**src/rtl/axi_dma_pkg.sv**
```systemverilog
// Shared AXI encodings, page constants and FSM states
// for the DMA read path.
package axi_dma_pkg;

  localparam logic [1:0] AXI_BURST_INCR = 2'b01;
  localparam logic [3:0] AXI_CACHE_MOD  = 4'b0011;
  localparam logic [2:0] AXI_PROT_DEF   = 3'b000;

  localparam int unsigned PAGE_BYTES = 4096;
  localparam int unsigned PAGE_BITS  = 12;

  typedef enum logic [1:0] {
    ST_IDLE,
    ST_AR,
    ST_R
  } state_e;

endpackage

```
**src/rtl/axi_burst_splitter.sv**
```systemverilog
// Burst sizing: clips a burst to the remaining beats,
// the max burst length and the next 4 KB page.
module axi_burst_splitter
  import axi_dma_pkg::*;
#(
  parameter int DATA_WIDTH = 64,
  parameter int ADDR_WIDTH = 32,
  parameter int MAX_BURST  = 16,
  parameter int LEN_WIDTH  = 16
) (
  input  logic [ADDR_WIDTH-1:0] addr,
  input  logic [LEN_WIDTH-1:0]  remaining,
  output logic [8:0]            beats,
  output logic [ADDR_WIDTH-1:0] next_addr,
  output logic [LEN_WIDTH-1:0]  next_remaining
);

  localparam int SZ = $clog2(DATA_WIDTH / 8);
  localparam int CW = (LEN_WIDTH > 13) ? LEN_WIDTH : 13;

  logic [CW-1:0] rem_w;
  logic [CW-1:0] page_w;
  logic [CW-1:0] max_w;
  logic [CW-1:0] min_w;
  logic [12:0]   page_left;

  // min of remaining, max burst and beats left in page
  always_comb begin
    page_left = 13'(PAGE_BYTES)
              - {1'b0, addr[PAGE_BITS-1:0]};
    rem_w  = CW'(remaining);
    page_w = CW'(page_left >> SZ);
    max_w  = CW'(MAX_BURST);
    min_w  = rem_w;
    if (page_w < min_w) min_w = page_w;
    if (max_w < min_w)  min_w = max_w;
    beats  = 9'(min_w);
    next_addr = addr
              + (ADDR_WIDTH'(beats) << SZ);
    next_remaining = remaining
                   - LEN_WIDTH'(beats);
  end

endmodule

```
**src/rtl/axi_burst_reader.sv**
```systemverilog
// AXI4 read initiator: splits a command into INCR bursts
// and forwards R beats straight onto an AXI-Stream.
module axi_burst_reader
  import axi_dma_pkg::*;
#(
  parameter int DATA_WIDTH = 64,
  parameter int ADDR_WIDTH = 32,
  parameter int MAX_BURST  = 16,
  parameter int LEN_WIDTH  = 16
) (
  input  logic                  m_axi_aclk,
  input  logic                  m_axi_areset,
  input  logic                  cmd_valid,
  output logic                  cmd_ready,
  input  logic [ADDR_WIDTH-1:0] cmd_addr,
  input  logic [LEN_WIDTH-1:0]  cmd_beats,
  output logic [ADDR_WIDTH-1:0] m_axi_araddr,
  output logic [7:0]            m_axi_arlen,
  output logic [2:0]            m_axi_arsize,
  output logic [1:0]            m_axi_arburst,
  output logic [3:0]            m_axi_arcache,
  output logic [2:0]            m_axi_arprot,
  output logic                  m_axi_arvalid,
  input  logic                  m_axi_arready,
  input  logic [DATA_WIDTH-1:0] m_axi_rdata,
  input  logic [1:0]            m_axi_rresp,
  input  logic                  m_axi_rlast,
  input  logic                  m_axi_rvalid,
  output logic                  m_axi_rready,
  output logic [DATA_WIDTH-1:0] m_axis_tdata,
  output logic                  m_axis_tlast,
  output logic                  m_axis_tvalid,
  input  logic                  m_axis_tready,
  output logic                  done,
  output logic                  err
);

  localparam int BYTES = DATA_WIDTH / 8;
  localparam int SZ    = $clog2(BYTES);
  localparam logic [ADDR_WIDTH-1:0] ALIGN_MASK =
    ADDR_WIDTH'(BYTES - 1);

  state_e                state_q, state_d;
  logic [ADDR_WIDTH-1:0] addr_q, addr_d;
  logic [LEN_WIDTH-1:0]  rem_q, rem_d;
  logic [8:0]            beats_q, beats_d;
  logic [8:0]            cnt_q, cnt_d;
  logic                  err_q, err_d;
  logic                  done_q, done_d;

  logic [8:0]            sp_beats;
  logic [ADDR_WIDTH-1:0] sp_addr;
  logic [LEN_WIDTH-1:0]  sp_rem;
  logic                  in_r;
  logic                  r_fire;
  logic                  beat_last;

  axi_burst_splitter #(
    .DATA_WIDTH(DATA_WIDTH),
    .ADDR_WIDTH(ADDR_WIDTH),
    .MAX_BURST (MAX_BURST),
    .LEN_WIDTH (LEN_WIDTH)
  ) u_split (
    .addr          (addr_q),
    .remaining     (rem_q),
    .beats         (sp_beats),
    .next_addr     (sp_addr),
    .next_remaining(sp_rem)
  );

  assign in_r      = (state_q == ST_R);
  assign r_fire    = m_axi_rvalid & m_axi_rready;
  assign beat_last = (cnt_q == beats_q - 9'd1);

  // state and datapath registers
  always_ff @(posedge m_axi_aclk or posedge m_axi_areset) begin
    if (m_axi_areset) begin
      state_q <= ST_IDLE;
      addr_q  <= '0;
      rem_q   <= '0;
      beats_q <= '0;
      cnt_q   <= '0;
      err_q   <= 1'b0;
      done_q  <= 1'b0;
    end else begin
      state_q <= state_d;
      addr_q  <= addr_d;
      rem_q   <= rem_d;
      beats_q <= beats_d;
      cnt_q   <= cnt_d;
      err_q   <= err_d;
      done_q  <= done_d;
    end
  end

  // command accept, burst issue and beat tracking
  always_comb begin
    state_d = state_q;
    addr_d  = addr_q;
    rem_d   = rem_q;
    beats_d = beats_q;
    cnt_d   = cnt_q;
    err_d   = err_q;
    done_d  = 1'b0;
    unique case (state_q)
      ST_IDLE: begin
        if (cmd_valid) begin
          addr_d = cmd_addr & ~ALIGN_MASK;
          rem_d  = cmd_beats;
          err_d  = 1'b0;
          if (cmd_beats == '0) done_d = 1'b1;
          else state_d = ST_AR;
        end
      end
      ST_AR: begin
        if (m_axi_arready) begin
          state_d = ST_R;
          addr_d  = sp_addr;
          rem_d   = sp_rem;
          beats_d = sp_beats;
          cnt_d   = '0;
        end
      end
      ST_R: begin
        if (r_fire) begin
          cnt_d = cnt_q + 9'd1;
          if (m_axi_rresp != 2'b00 ||
              m_axi_rlast != beat_last)
            err_d = 1'b1;
          if (beat_last)
            state_d = (rem_q == '0) ? ST_IDLE : ST_AR;
        end
      end
      default: state_d = ST_IDLE;
    endcase
  end

  // AR payload and zero-latency R to stream passthrough
  always_comb begin
    cmd_ready     = (state_q == ST_IDLE);
    m_axi_arvalid = (state_q == ST_AR);
    m_axi_araddr  = addr_q;
    m_axi_arlen   = (state_q == ST_AR)
                  ? 8'(sp_beats - 9'd1) : 8'd0;
    m_axi_arsize  = 3'(SZ);
    m_axi_arburst = AXI_BURST_INCR;
    m_axi_arcache = AXI_CACHE_MOD;
    m_axi_arprot  = AXI_PROT_DEF;
    m_axi_rready  = m_axis_tready & in_r;
    m_axis_tvalid = m_axi_rvalid & in_r;
    m_axis_tdata  = m_axi_rdata;
    m_axis_tlast  = in_r & beat_last & (rem_q == '0);
    done          = done_q
                  | (in_r & r_fire & beat_last
                     & (rem_q == '0));
    err           = err_q;
  end

endmodule

```
**config.mk**
```make
export PLATFORM = asap7
export DESIGN_NAME = axi_burst_reader
export DESIGN_NICKNAME = d
export VERILOG_FILES = /design/src/rtl/axi_dma_pkg.sv /design/src/rtl/axi_burst_splitter.sv /design/src/rtl/axi_burst_reader.sv
export SDC_FILE = /design/constraint.sdc
export NUM_CORES = 1
export LEC_CHECK = 0
export BUFFER_PORTS_ARGS = -buffer_cell BUFx4_ASAP7_75t_R
export CORE_MARGIN = 1
export CORE_UTILIZATION = 40
export CORNER = BC
export DETAILED_ROUTE_END_ITERATION = 6
export MAX_ROUTING_LAYER = M5
export PLACE_DENSITY_LB_ADDON = 0.2
export SLEW_MARGIN = 5
export SYNTH_ARGS = -nofsm -noshare
export SYNTH_HDL_FRONTEND = slang
export SYNTH_SLANG_ARGS = --single-unit
```
**constraint.sdc**
```tcl
# times in ps, capacitances in fF
create_clock -name m_axi_aclk -period 540 [get_ports m_axi_aclk]
set_clock_uncertainty 15 [all_clocks]
set_input_delay 54 -clock m_axi_aclk [delete_from_list [all_inputs] [get_ports m_axi_aclk]]
set_output_delay 54 -clock m_axi_aclk [all_outputs]
set_load 2 [all_outputs]
```
==> results.sh, run 1 <==
export IMPL_run_status="finished, final reports clean"
export IMPL_worst_setup_path_startpoint="m_axi_araddr[7]$_DFFE_PP0P_"
export IMPL_hold_slack_ps=10.3
export IMPL_drt_first_iter_violations=174
export IMPL_detail_route_vias_per_cell=7.90
export IMPL_place_detailed_hpwl_um=1610
export IMPL_cp_data_arrival_time_ps=447
export IMPL_setup_viol_count_final=0
export IMPL_drtPass1Iterations=4
export IMPL_core_area_um2=215
export IMPL_cts_num_sinks=63
export IMPL_synth_sequential_area_ratio=0.272
export IMPL_total_leakage_power_nw=52.8
export IMPL_dominantRegCellSynth="DFFASRHQNx1"
export IMPL_clk_path_buf_depth=2
export IMPL_track_usage=0.121
export IMPL_placed_area_um2=94.7
export IMPL_synth_top_cell_area_share=0.272
export IMPL_critical_path_peak_fanout=10
export IMPL_grt_pass1_vias=6490
export IMPL_instances_no_fill=898
export IMPL_critical_path_type="reg -> out"
export IMPL_tritoncts_num_buffers=9
export IMPL_crit_slowest_cell="DFFASRHQNx1"
export IMPL_vias=7094
export IMPL_detail_route_drc_violations=0
export IMPL_fmax_mhz=1940
export IMPL_yosys_area_share_xor_xnor=0.0420
export IMPL_final_design_area_no_fill_um2=96.7
export IMPL_post_route_period_util=0.955
export IMPL_mappedNetlistArea_um2=87.7
export IMPL_synthTopCellsByCount="BUFx2, INVx1, DFFASRHQNx1"
export IMPL_synth_yosys_warnings=1
export IMPL_hold_path_class="in -> reg"
export IMPL_ordered_cell_list_for_the_critical_path="AND5x2 > XNOR2x2 > AO221x1 > AO21x1 > AND2x2 > AO33x2 > NAND3x1 > AND2x2 > AO21x1 > BUFx3 > AND2x2 > NAND2x1 > XNOR2x2 > AND2x2 > BUFx4"
export IMPL_number_of_i_o_port_buffers=97
export IMPL_slew_headroom=0.218
export IMPL_grt_overflow=0
export IMPL_max_slew_worst_pin_slew_ps=250
export IMPL_grt_setup_unrepaired="no"
export IMPL_final_max_slew_viol_count=0
export IMPL_critPathLaunchType="flop"
export IMPL_wl_per_cell_um=2.47
export IMPL_grt_max_degree=64
export IMPL_postCtsSetupRepairBufs=0
export IMPL_layout_drive_gt1_share=0.335
export IMPL_placed_cells_incl_taps=883
export IMPL_finalHoldViolations=0
export IMPL_clk_transition_reported_paths_ps=17
export IMPL_power_mw=1.65
export IMPL_crit_required_ps=471
export IMPL_top_level_ports=244
export IMPL_dominant_cell_by_count_in_the_synthesized_netlist="BUFx2"
export IMPL_worst_path_most_repeated_cell="AND2x2"
export IMPL_initial_utilization=0.408
export IMPL_r2r_cells=15
export IMPL_wl_um=2220
export IMPL_root_buffer_selected_by_cts="BUFx4"
export IMPL_critPathMaxStageDelay_ps=69
export IMPL_power_density_nw_per_um2=17000
export IMPL_gpl_final_weighted_congestion=0.656
export IMPL_worst_skew_late_latency_ps=47
export IMPL_final_setup_tns_ps=0
export IMPL_synth_async_reset_ratio=1.00
export IMPL_antennaDiodeCount=0
export IMPL_postCtsHoldBufs=0
export IMPL_worstPathBufferInverterCount=2
export IMPL_cts_htree_levels=3
export IMPL_std_cell_rows=54
export IMPL_timing_max_cap_violations=0
export IMPL_floorplan_die_area_um2=283
export IMPL_area_growth_syn_to_layout_pct=10.2
export IMPL_yosysUniqueCellTypes=48
export IMPL_synth_adder_area_share=0.0121
export IMPL_synth_seq_cells=63
export IMPL_synth_area_leaders="DFFASRHQNx1, BUFx2, OR3x1"
export IMPL_synth_simple_gate_area_frac=0.264
export IMPL_final_nets=909
export IMPL_r2r_setup_slack_ps=42
export IMPL_cts_resized=0
export IMPL_end_kind="output pin"
export IMPL_post_route_min_period_ps=516
export IMPL_reg2reg_to="m_axi_araddr[21]$_DFFE_PP0P_"
export IMPL_setup_worst_path_end="m_axi_arlen[3]"
export IMPL_max_vdd_ir_drop_mv=3.95
export IMPL_die_height_um=16.8
export IMPL_final_antenna_net_count=0
export IMPL_syn_mean_instance_area_um2=0.121
export IMPL_synthesized_instance_count=725
export IMPL_synth_compound_area_frac=0.258
export IMPL_width_of_the_die_um=16.8
export IMPL_clock_tree_from_tritoncts="done"
export IMPL_grt_first_pass_wirelength_um=3390
export IMPL_netlist_top_cell_by_area="DFFASRHQNx1"
export IMPL_crit_cells=15
export IMPL_worst_path_dominant_cell_family="simple AND/OR/NAND/NOR gates"
export IMPL_critical_r2r_launch="m_axi_araddr[4]$_DFFE_PP0P_"
export IMPL_largest_family_of_logic_cells_by_synthesized_area="simple AND/OR/NAND/NOR gates"
per-stage QoR:
step / utilization / setup WS, ps
after floorplan: - / 93.1
after detailed placement: 0.441 / 50.4
after global routing: 0.450 / 12.8
after CTS: 0.450 / 24.7
final: 0.450 / 24.4
after global placement: 0.441 / 55.5
sequential cells by signal, indices dropped and copies added (netlist names):
name,cells
rem_q,16
beats_q,5
err,1
cnt_q,9
done_q,1
m_axi_araddr,29
state_q,2
layout by cell type (no fill, tap or decap), types with 24 or more instances in the layout:
master | Yosys | routed
OA21x2 | 24 | 24
AND2x2 | 27 | 27
TIEHIx1 | 1 | 68
BUFx4 | 0 | 106
AND3x1 | 48 | 48
INVx1 | 64 | 62
AO21x1 | 51 | 51
DFFASRHQNx1 | 63 | 63
OR3x1 | 54 | 54
OR4x1 | 24 | 24
cells by family (layout without fill, tap and decap cells):
logic type	count (synthesis)	count (layout)
other	2	78
and+or+nand+nor	242	242
DFF	63	63
adders and majority gates	7	7
AOI/OAI and AO/OA	189	189
xor gates and xnor gates	23	23
buffers and inverters	199	188
where the power goes:
part	switching, mW	internal [mW]	total (mW)
logic	0.560	0.517	1.08
clock network	0.0678	0.0886	0.156
registers	0.132	0.280	0.413
cell type report:
class	instances	area, um^2
Clock inverter	1	0.0875
Timing Repair Buffer	107	10.8
Multi-Input combinational cell	461	50.5
Sequential cell	63	23.9
Fill cell	1141	118
Tap cell	108	3.15
Inverter	66	2.95
Clock buffer	14	1.87
Tie cell	78	3.41
layer usage:
metal | track usage | wire length [um] | vias up
M1 | - | - | 2540
M4 | 0.0289 | 218 | 176
M3 | 0.180 | 1060 | 480
M6 | - | 0 | 0
M5 | 0.0265 | 88 | 0
M7 | - | 0 | -
M2 | 0.219 | 857 | 3898
worst min path at each step:
| stage | from | end | slack (ps) | cells after the start |
|---|---|---|---|---|
| finish | cmd_beats[15] | rem_q[15]$_DFFE_PP0P_ | 10 | 2 |
| global route | cmd_beats[15] | rem_q[15]$_DFFE_PP0P_ | 8 | 2 |
| CTS | cmd_beats[15] | rem_q[15]$_DFFE_PP0P_ | 9 | 2 |
| detailed placement | m_axi_araddr[22]$_DFFE_PP0P_ | m_axi_araddr[22]$_DFFE_PP0P_ | 31 | 1 |
| global placement | m_axi_araddr[22]$_DFFE_PP0P_ | m_axi_araddr[22]$_DFFE_PP0P_ | 30 | 1 |
| floorplan | m_axi_araddr[22]$_DFFE_PP0P_ | m_axi_araddr[22]$_DFFE_PP0P_ | 28 | 1 |
No activity file was read; power rests on OpenSTA's default activity.
==> inputs of run 2 (changes only) <==
- BUFFER_PORTS_ARGS: -buffer_cell BUFx4_ASAP7_75t_R -> default
- DONT_BUFFER_PORTS: default -> 1
- GPL_ROUTABILITY_DRIVEN: default -> 1
- clock period: 540 -> 565 ps (I/O delays scaled with it)
==> run 2 against run 1 <==
Net effect:
- sequential power fell by 2%
- combinational power fell by 16%
- critical path depth fell by 4
- routed wire length fell by 0.41%
- count of clock-buffer cells in the layout fell by 2
- non-clock buffer count fell by 89
- critical path type unchanged
==> results.sh, run 2 (same netlist as run 1, synthesis figures left out) <==
export IMPL_vias=6714
export IMPL_r2r_setup_slack_ps=50
export IMPL_power_density_nw_per_um2=16600
export IMPL_hold_path_class="in -> reg"
export IMPL_largest_register_ffs=29
export IMPL_clock_tree_from_tritoncts="done"
export IMPL_cts_resized=0
export IMPL_final_setup_tns_ps=0
export IMPL_placed_cells_incl_taps=780
export IMPL_cp_data_arrival_time_ps=449
export IMPL_instances_no_fill=810
export IMPL_max_slew_worst_pin_slew_ps=238
export IMPL_total_leakage_power_nw=44.5
export IMPL_top_level_ports=244
export IMPL_tritoncts_num_buffers=9
export IMPL_clk_path_buf_depth=2
export IMPL_finalHoldViolations=0
export IMPL_drtPass1Iterations=5
export IMPL_layout_cells_most_common="TIEHIx1"
export IMPL_crit_slowest_cell="DFFASRHQNx1"
export IMPL_area_growth_syn_to_layout_pct=-0.864
export IMPL_track_usage=0.120
export IMPL_count_of_cells_along_the_worst_hold_path=2
export IMPL_final_design_area_no_fill_um2=87.0
export IMPL_detail_route_drc_violations=0
export IMPL_postCtsSetupRepairBufs=0
export IMPL_fillerInstances=1107
export IMPL_ordered_cell_list_for_the_critical_path="AND4x1 > NAND2x2 > OA211x2 > AO21x1 > AND2x2 > AO33x2 > NAND3x1 > AND2x2 > AO21x1 > AND2x2 > AND5x1"
export IMPL_worst_hold_path_endpoint="cnt_q[0]$_DFFE_PP0P_"
export IMPL_worst_skew_late_latency_ps=48
export IMPL_clk_transition_reported_paths_ps=19
export IMPL_end_kind="output pin"
export IMPL_slew_headroom=0.256
export IMPL_critPathLaunchType="flop"
export IMPL_fmax_mhz=1920
export IMPL_timing_max_cap_violations=0
export IMPL_postCtsHoldBufs=14
export IMPL_grt_max_degree=64
export IMPL_post_route_period_util=0.921
export IMPL_number_of_i_o_port_buffers=0
export IMPL_cts_htree_levels=3
export IMPL_crit_required_ps=494
export IMPL_detail_route_vias_per_cell=8.29
export IMPL_floorplan_die_area_um2=283
export IMPL_worst_path_most_repeated_cell="AND2x2"
export IMPL_setup_viol_count_final=0
export IMPL_critical_path_type="reg -> out"
export IMPL_gpl_final_weighted_congestion=0.654
export IMPL_run_status="finished, final reports clean"
export IMPL_grt_setup_unrepaired="no"
export IMPL_commonest_cells_after_routing_fill_and_taps_aside="TIEHIx1, DFFASRHQNx1, INVx1"
export IMPL_root_buffer_selected_by_cts="BUFx4"
export IMPL_cts_num_sinks=63
export IMPL_r2r_cells=15
export IMPL_wl_um=2210
export IMPL_max_vdd_ir_drop_mv=3.32
export IMPL_grt_overflow=0
export IMPL_wl_per_cell_um=2.73
export IMPL_timing_hold_worst_start="m_axis_tready"
export IMPL_critical_path_peak_fanout=12
export IMPL_width_of_the_die_um=16.8
export IMPL_die_height_um=16.8
export IMPL_std_cell_rows=54
export IMPL_worst_path_dominant_cell_family="simple AND/OR/NAND/NOR gates"
export IMPL_final_nets=820
export IMPL_initial_utilization=0.408
export IMPL_place_detailed_hpwl_um=1580
export IMPL_post_route_min_period_ps=521
export IMPL_core_area_um2=215
export IMPL_grt_pass1_vias=6058
export IMPL_final_antenna_net_count=0
export IMPL_critical_r2r_launch="m_axi_araddr[3]$_DFFE_PP0P_"
export IMPL_layout_drive_gt1_share=0.252
export IMPL_worstPathBufferInverterCount=0
export IMPL_reg2reg_to="m_axi_araddr[21]$_DFFE_PP0P_"
export IMPL_final_max_slew_viol_count=0
export IMPL_grt_first_pass_wirelength_um=3320
export IMPL_critPathMaxStageDelay_ps=72
export IMPL_drt_first_iter_violations=178
export IMPL_antennaDiodeCount=0
export IMPL_placed_area_um2=84.2
-- run 2: changes by cell type in the layout (fill, tap and decap cells not counted), sizes merged --
cell,delta
INV,+3
BUF,-91
-- run 2: how the worst max path moves through the flow --
stage                     depth (start not counted)  slack, ps                            to                        start
final                                            11         44                m_axi_arlen[5]  m_axi_araddr[3]$_DFFE_PP0P_
after global routing                             11         31                m_axi_arlen[7]  m_axi_araddr[3]$_DFFE_PP0P_
after CTS                                        11         48                m_axi_arlen[5]  m_axi_araddr[3]$_DFFE_PP0P_
after detailed placement                         15         60   m_axi_araddr[9]$_DFFE_PP0P_  m_axi_araddr[3]$_DFFE_PP0P_
after global placement                           15         63  m_axi_araddr[21]$_DFFE_PP0P_  m_axi_araddr[3]$_DFFE_PP0P_
after floorplan                                  18        118          rem_q[4]$_DFFE_PP0P_  m_axi_araddr[7]$_DFFE_PP0P_
-- run 2: layout make-up --
cell class	instances	area, um^2	area share
Sequential cell	63	23.9	0.275
Tie cell	78	3.41	0.0392
Multi-Input combinational cell	461	50.5	0.580
Timing Repair Buffer	18	1.37	0.0158
Clock buffer	12	1.40	0.0161
Tap cell	108	3.15	0.0362
Inverter	66	2.95	0.0339
Clock inverter	4	0.335	0.00386
-- run 2: routing by layer --
layer	wire, um	vias up	GRT usage
M1	-	2363	-
M2	785	3653	0.202
M3	1040	504	0.178
M4	279	194	0.0435
M5	113	0	0.0300
M6	0	0	-
M7	0	-	-
-- run 2: power breakdown --
group | switching, mW | total, mW | leakage, nW | internal [mW]
combinational | 0.506 | 0.906 | 35.9 | 0.400
clock | 0.0710 | 0.135 | 1.35 | 0.0643
sequential | 0.137 | 0.404 | 7.30 | 0.268
-- run 2: per-stage QoR --
step | power [mW] | hold WS [ps] | util | worst slack [ps]
2_1_floorplan | 1.27 | 28.0 | - | 118
3_3_place_gp | 1.30 | 29.6 | 0.392 | 62.9
3_5_place_dp | 1.31 | 30.8 | 0.392 | 59.5
4_1_cts | 1.44 | 2.48 | 0.405 | 47.5
5_1_grt | 1.50 | 1.18 | 0.405 | 30.9
6_report | 1.45 | 2.45 | 0.405 | 44.5
==> inputs of run 3 (changes only) <==
- ABC_CLOCK_PERIOD_IN_PS: default -> 565
- HOLD_SLACK_MARGIN: default -> 10.0
==> run 3 against run 2 <==
Net effect:
- core utilization up 1.0 points
- flip-flop and latch count unchanged
- die area unchanged
- non-clock buffer count up 30
- global-route usage up 0.15 points
- setup slack worse by 0.38 ps
- via count up 2.4%
- worst hold slack better by 8.9 ps
- largest power group unchanged
- highest routed layer unchanged
==> results.sh, run 3 (same netlist as run 1, synthesis figures left out) <==
export IMPL_run_status="finished, final reports clean"
export IMPL_worst_path_dominant_cell_family="simple AND/OR/NAND/NOR gates"
export IMPL_cp_data_arrival_time_ps=449
export IMPL_postCtsSetupRepairBufs=0
export IMPL_core_area_um2=215
export IMPL_critical_path_type="reg -> out"
export IMPL_wl_um=2230
export IMPL_placed_cells_incl_taps=780
export IMPL_instances_no_fill=840
export IMPL_grt_first_pass_wirelength_um=3360
export IMPL_clkPwrFrac=0.092
export IMPL_worst_skew_late_latency_ps=48
export IMPL_width_of_the_die_um=16.8
export IMPL_floorplan_die_area_um2=283
export IMPL_post_route_min_period_ps=521
export IMPL_postLayoutCoreUtil=0.415
export IMPL_crit_slowest_cell="DFFASRHQNx1"
export IMPL_worst_path_most_repeated_cell="AND2x2"
export IMPL_final_max_slew_viol_count=0
export IMPL_worstPathBufferInverterCount=0
export IMPL_worst_hold_path_endpoint="m_axi_araddr[23]$_DFFE_PP0P_"
export IMPL_finalHoldViolations=0
export IMPL_cts_htree_levels=3
export IMPL_power_density_nw_per_um2=16400
export IMPL_number_of_i_o_port_buffers=0
export IMPL_hold_path_class="in -> reg"
export IMPL_die_height_um=16.8
export IMPL_critPathMaxStageDelay_ps=72
export IMPL_crit_required_ps=494
export IMPL_cts_num_sinks=63
export IMPL_reg2reg_to="m_axi_araddr[10]$_DFFE_PP0P_"
export IMPL_cts_resized=0
export IMPL_grt_overflow=0
export IMPL_wl_per_cell_um=2.66
export IMPL_largest_register_ffs=29
export IMPL_power_sequential_fraction=0.276
export IMPL_drt_first_iter_violations=157
export IMPL_final_design_area_no_fill_um2=89.2
export IMPL_total_leakage_power_nw=45.8
export IMPL_slew_headroom=0.249
export IMPL_clk_path_buf_depth=2
export IMPL_setup_viol_count_final=0
export IMPL_power_switching_uw=719
export IMPL_intPower_uw=746
export IMPL_placed_area_um2=84.2
export IMPL_max_vdd_ir_drop_mv=3.30
export IMPL_wl_m2_um=803
export IMPL_fillerInstances=1116
export IMPL_vias=6872
export IMPL_commonest_cells_after_routing_fill_and_taps_aside="TIEHIx1, DFFASRHQNx1, INVx1"
export IMPL_tritoncts_num_buffers=9
export IMPL_r2r_setup_slack_ps=46
export IMPL_track_usage=0.122
export IMPL_count_of_cells_along_the_worst_hold_path=3
export IMPL_root_buffer_selected_by_cts="BUFx4"
export IMPL_top_level_ports=244
export IMPL_detail_route_drc_violations=0
export IMPL_max_slew_worst_pin_slew_ps=240
export IMPL_clock_tree_from_tritoncts="done"
export IMPL_initial_utilization=0.408
export IMPL_comb_power_share=0.632
export IMPL_critical_r2r_launch="m_axi_araddr[3]$_DFFE_PP0P_"
export IMPL_end_kind="output pin"
export IMPL_routed_length_on_m3_um=1050
export IMPL_power_switching_fraction=0.491
export IMPL_register_area_um2=23.9
export IMPL_grt_pass1_vias=6211
export IMPL_final_nets=850
export IMPL_detail_route_vias_per_cell=8.18
export IMPL_grt_max_degree=64
export IMPL_std_cell_rows=54
export IMPL_grt_setup_unrepaired="no"
export IMPL_ordered_cell_list_for_the_critical_path="AND4x1 > NAND2x2 > OA211x2 > AND2x2 > OR3x1 > AO33x2 > NAND3x1 > AND2x2 > AO21x1 > AND2x2 > AND5x1"
export IMPL_m4_routed_wl_um=276
export IMPL_post_route_period_util=0.922
export IMPL_fmax_mhz=1920
export IMPL_post_place_ws_ps=59.5
export IMPL_gpl_final_weighted_congestion=0.654
export IMPL_final_setup_worst_slack_ps=44.1
export IMPL_place_detailed_hpwl_um=1580
export IMPL_drtPass1Iterations=4
export IMPL_area_growth_syn_to_layout_pct=1.63
export IMPL_timing_hold_worst_start="cmd_addr[23]"
export IMPL_layout_drive_gt1_share=0.283
export IMPL_timing_max_cap_violations=0
export IMPL_final_antenna_net_count=0
export IMPL_antennaDiodeCount=0
export IMPL_critPathLaunchType="flop"
export IMPL_multi_input_gate_area_um2=50.5
export IMPL_clk_transition_reported_paths_ps=18
export IMPL_final_setup_tns_ps=0
export IMPL_layout_cells_most_common="TIEHIx1"
export IMPL_critical_path_peak_fanout=12
export IMPL_r2r_cells=15
==> run 3: cell types whose count changed in the layout (fill, tap and decap cells not counted), sizes merged <==
cell	change
BUF	+30
==> run 3: how the worst max path moves through the flow <==
stage,from,to,slack (ps),cells after the start
after floorplan,m_axi_araddr[7]$_DFFE_PP0P_,rem_q[4]$_DFFE_PP0P_,118,18
after global placement,m_axi_araddr[3]$_DFFE_PP0P_,m_axi_araddr[21]$_DFFE_PP0P_,63,15
after detailed placement,m_axi_araddr[3]$_DFFE_PP0P_,m_axi_araddr[9]$_DFFE_PP0P_,60,15
after CTS,m_axi_araddr[3]$_DFFE_PP0P_,m_axi_arlen[5],48,11
after global routing,m_axi_araddr[3]$_DFFE_PP0P_,m_axi_arlen[7],31,11
final,m_axi_araddr[3]$_DFFE_PP0P_,m_axi_arlen[5],44,11
==> run 3: area by class of cell <==
class                   instances  area share
clock inverters                 4     0.00376
flip-flops and latches         63       0.268
clock buffers                  12      0.0157
well taps                     108      0.0353
repair buffers                 48      0.0399
tie cells                      78      0.0383
inverters                      66      0.0330
multi-input cells             461       0.566
==> run 3: tightest hold or removal path, delay by kind of cell <==
kind	cells	cell delay (ps)
and+or+nand+nor	1	18
AOI/OAI and AO/OA	2	13
==> run 3: per-stage QoR <==
| stage | hold slack (ps) | power (mW) |
|---|---|---|
| 2_1_floorplan | 28.0 | 1.27 |
| 3_3_place_gp | 29.6 | 1.30 |
| 3_5_place_dp | 30.8 | 1.31 |
| 4_1_cts | 10.1 | 1.46 |
| 5_1_grt | 11.1 | 1.52 |
| 6_report | 11.4 | 1.46 |
==> run 3: per-layer routing <==
layer  part of all wire  GRT usage  vias to the layer above
M6                    0          -                        0
M3                 0.47      0.183                      544
M2                 0.36      0.208                     3712
M4                 0.12     0.0405                      193
M1                    -          -                     2423
M7                    0          -                        -
M5                0.047     0.0278                        0
==> run 3: repair_timing <==
action                                  CTS  global route
hold endpoints to repair                 28             3
hold buffers                             41             3
endpoints found under the setup margin    0             0
==> run 3: power groups by stage <==
stage          logic (mW)  registers (mW)  clock network, mW
2_1_floorplan       0.933           0.340                  0
3_3_place_gp        0.890           0.406                  0
3_5_place_dp        0.899           0.408                  0
4_1_cts             0.922           0.403              0.137
5_1_grt             0.963           0.412              0.142
6_report            0.925           0.405              0.135
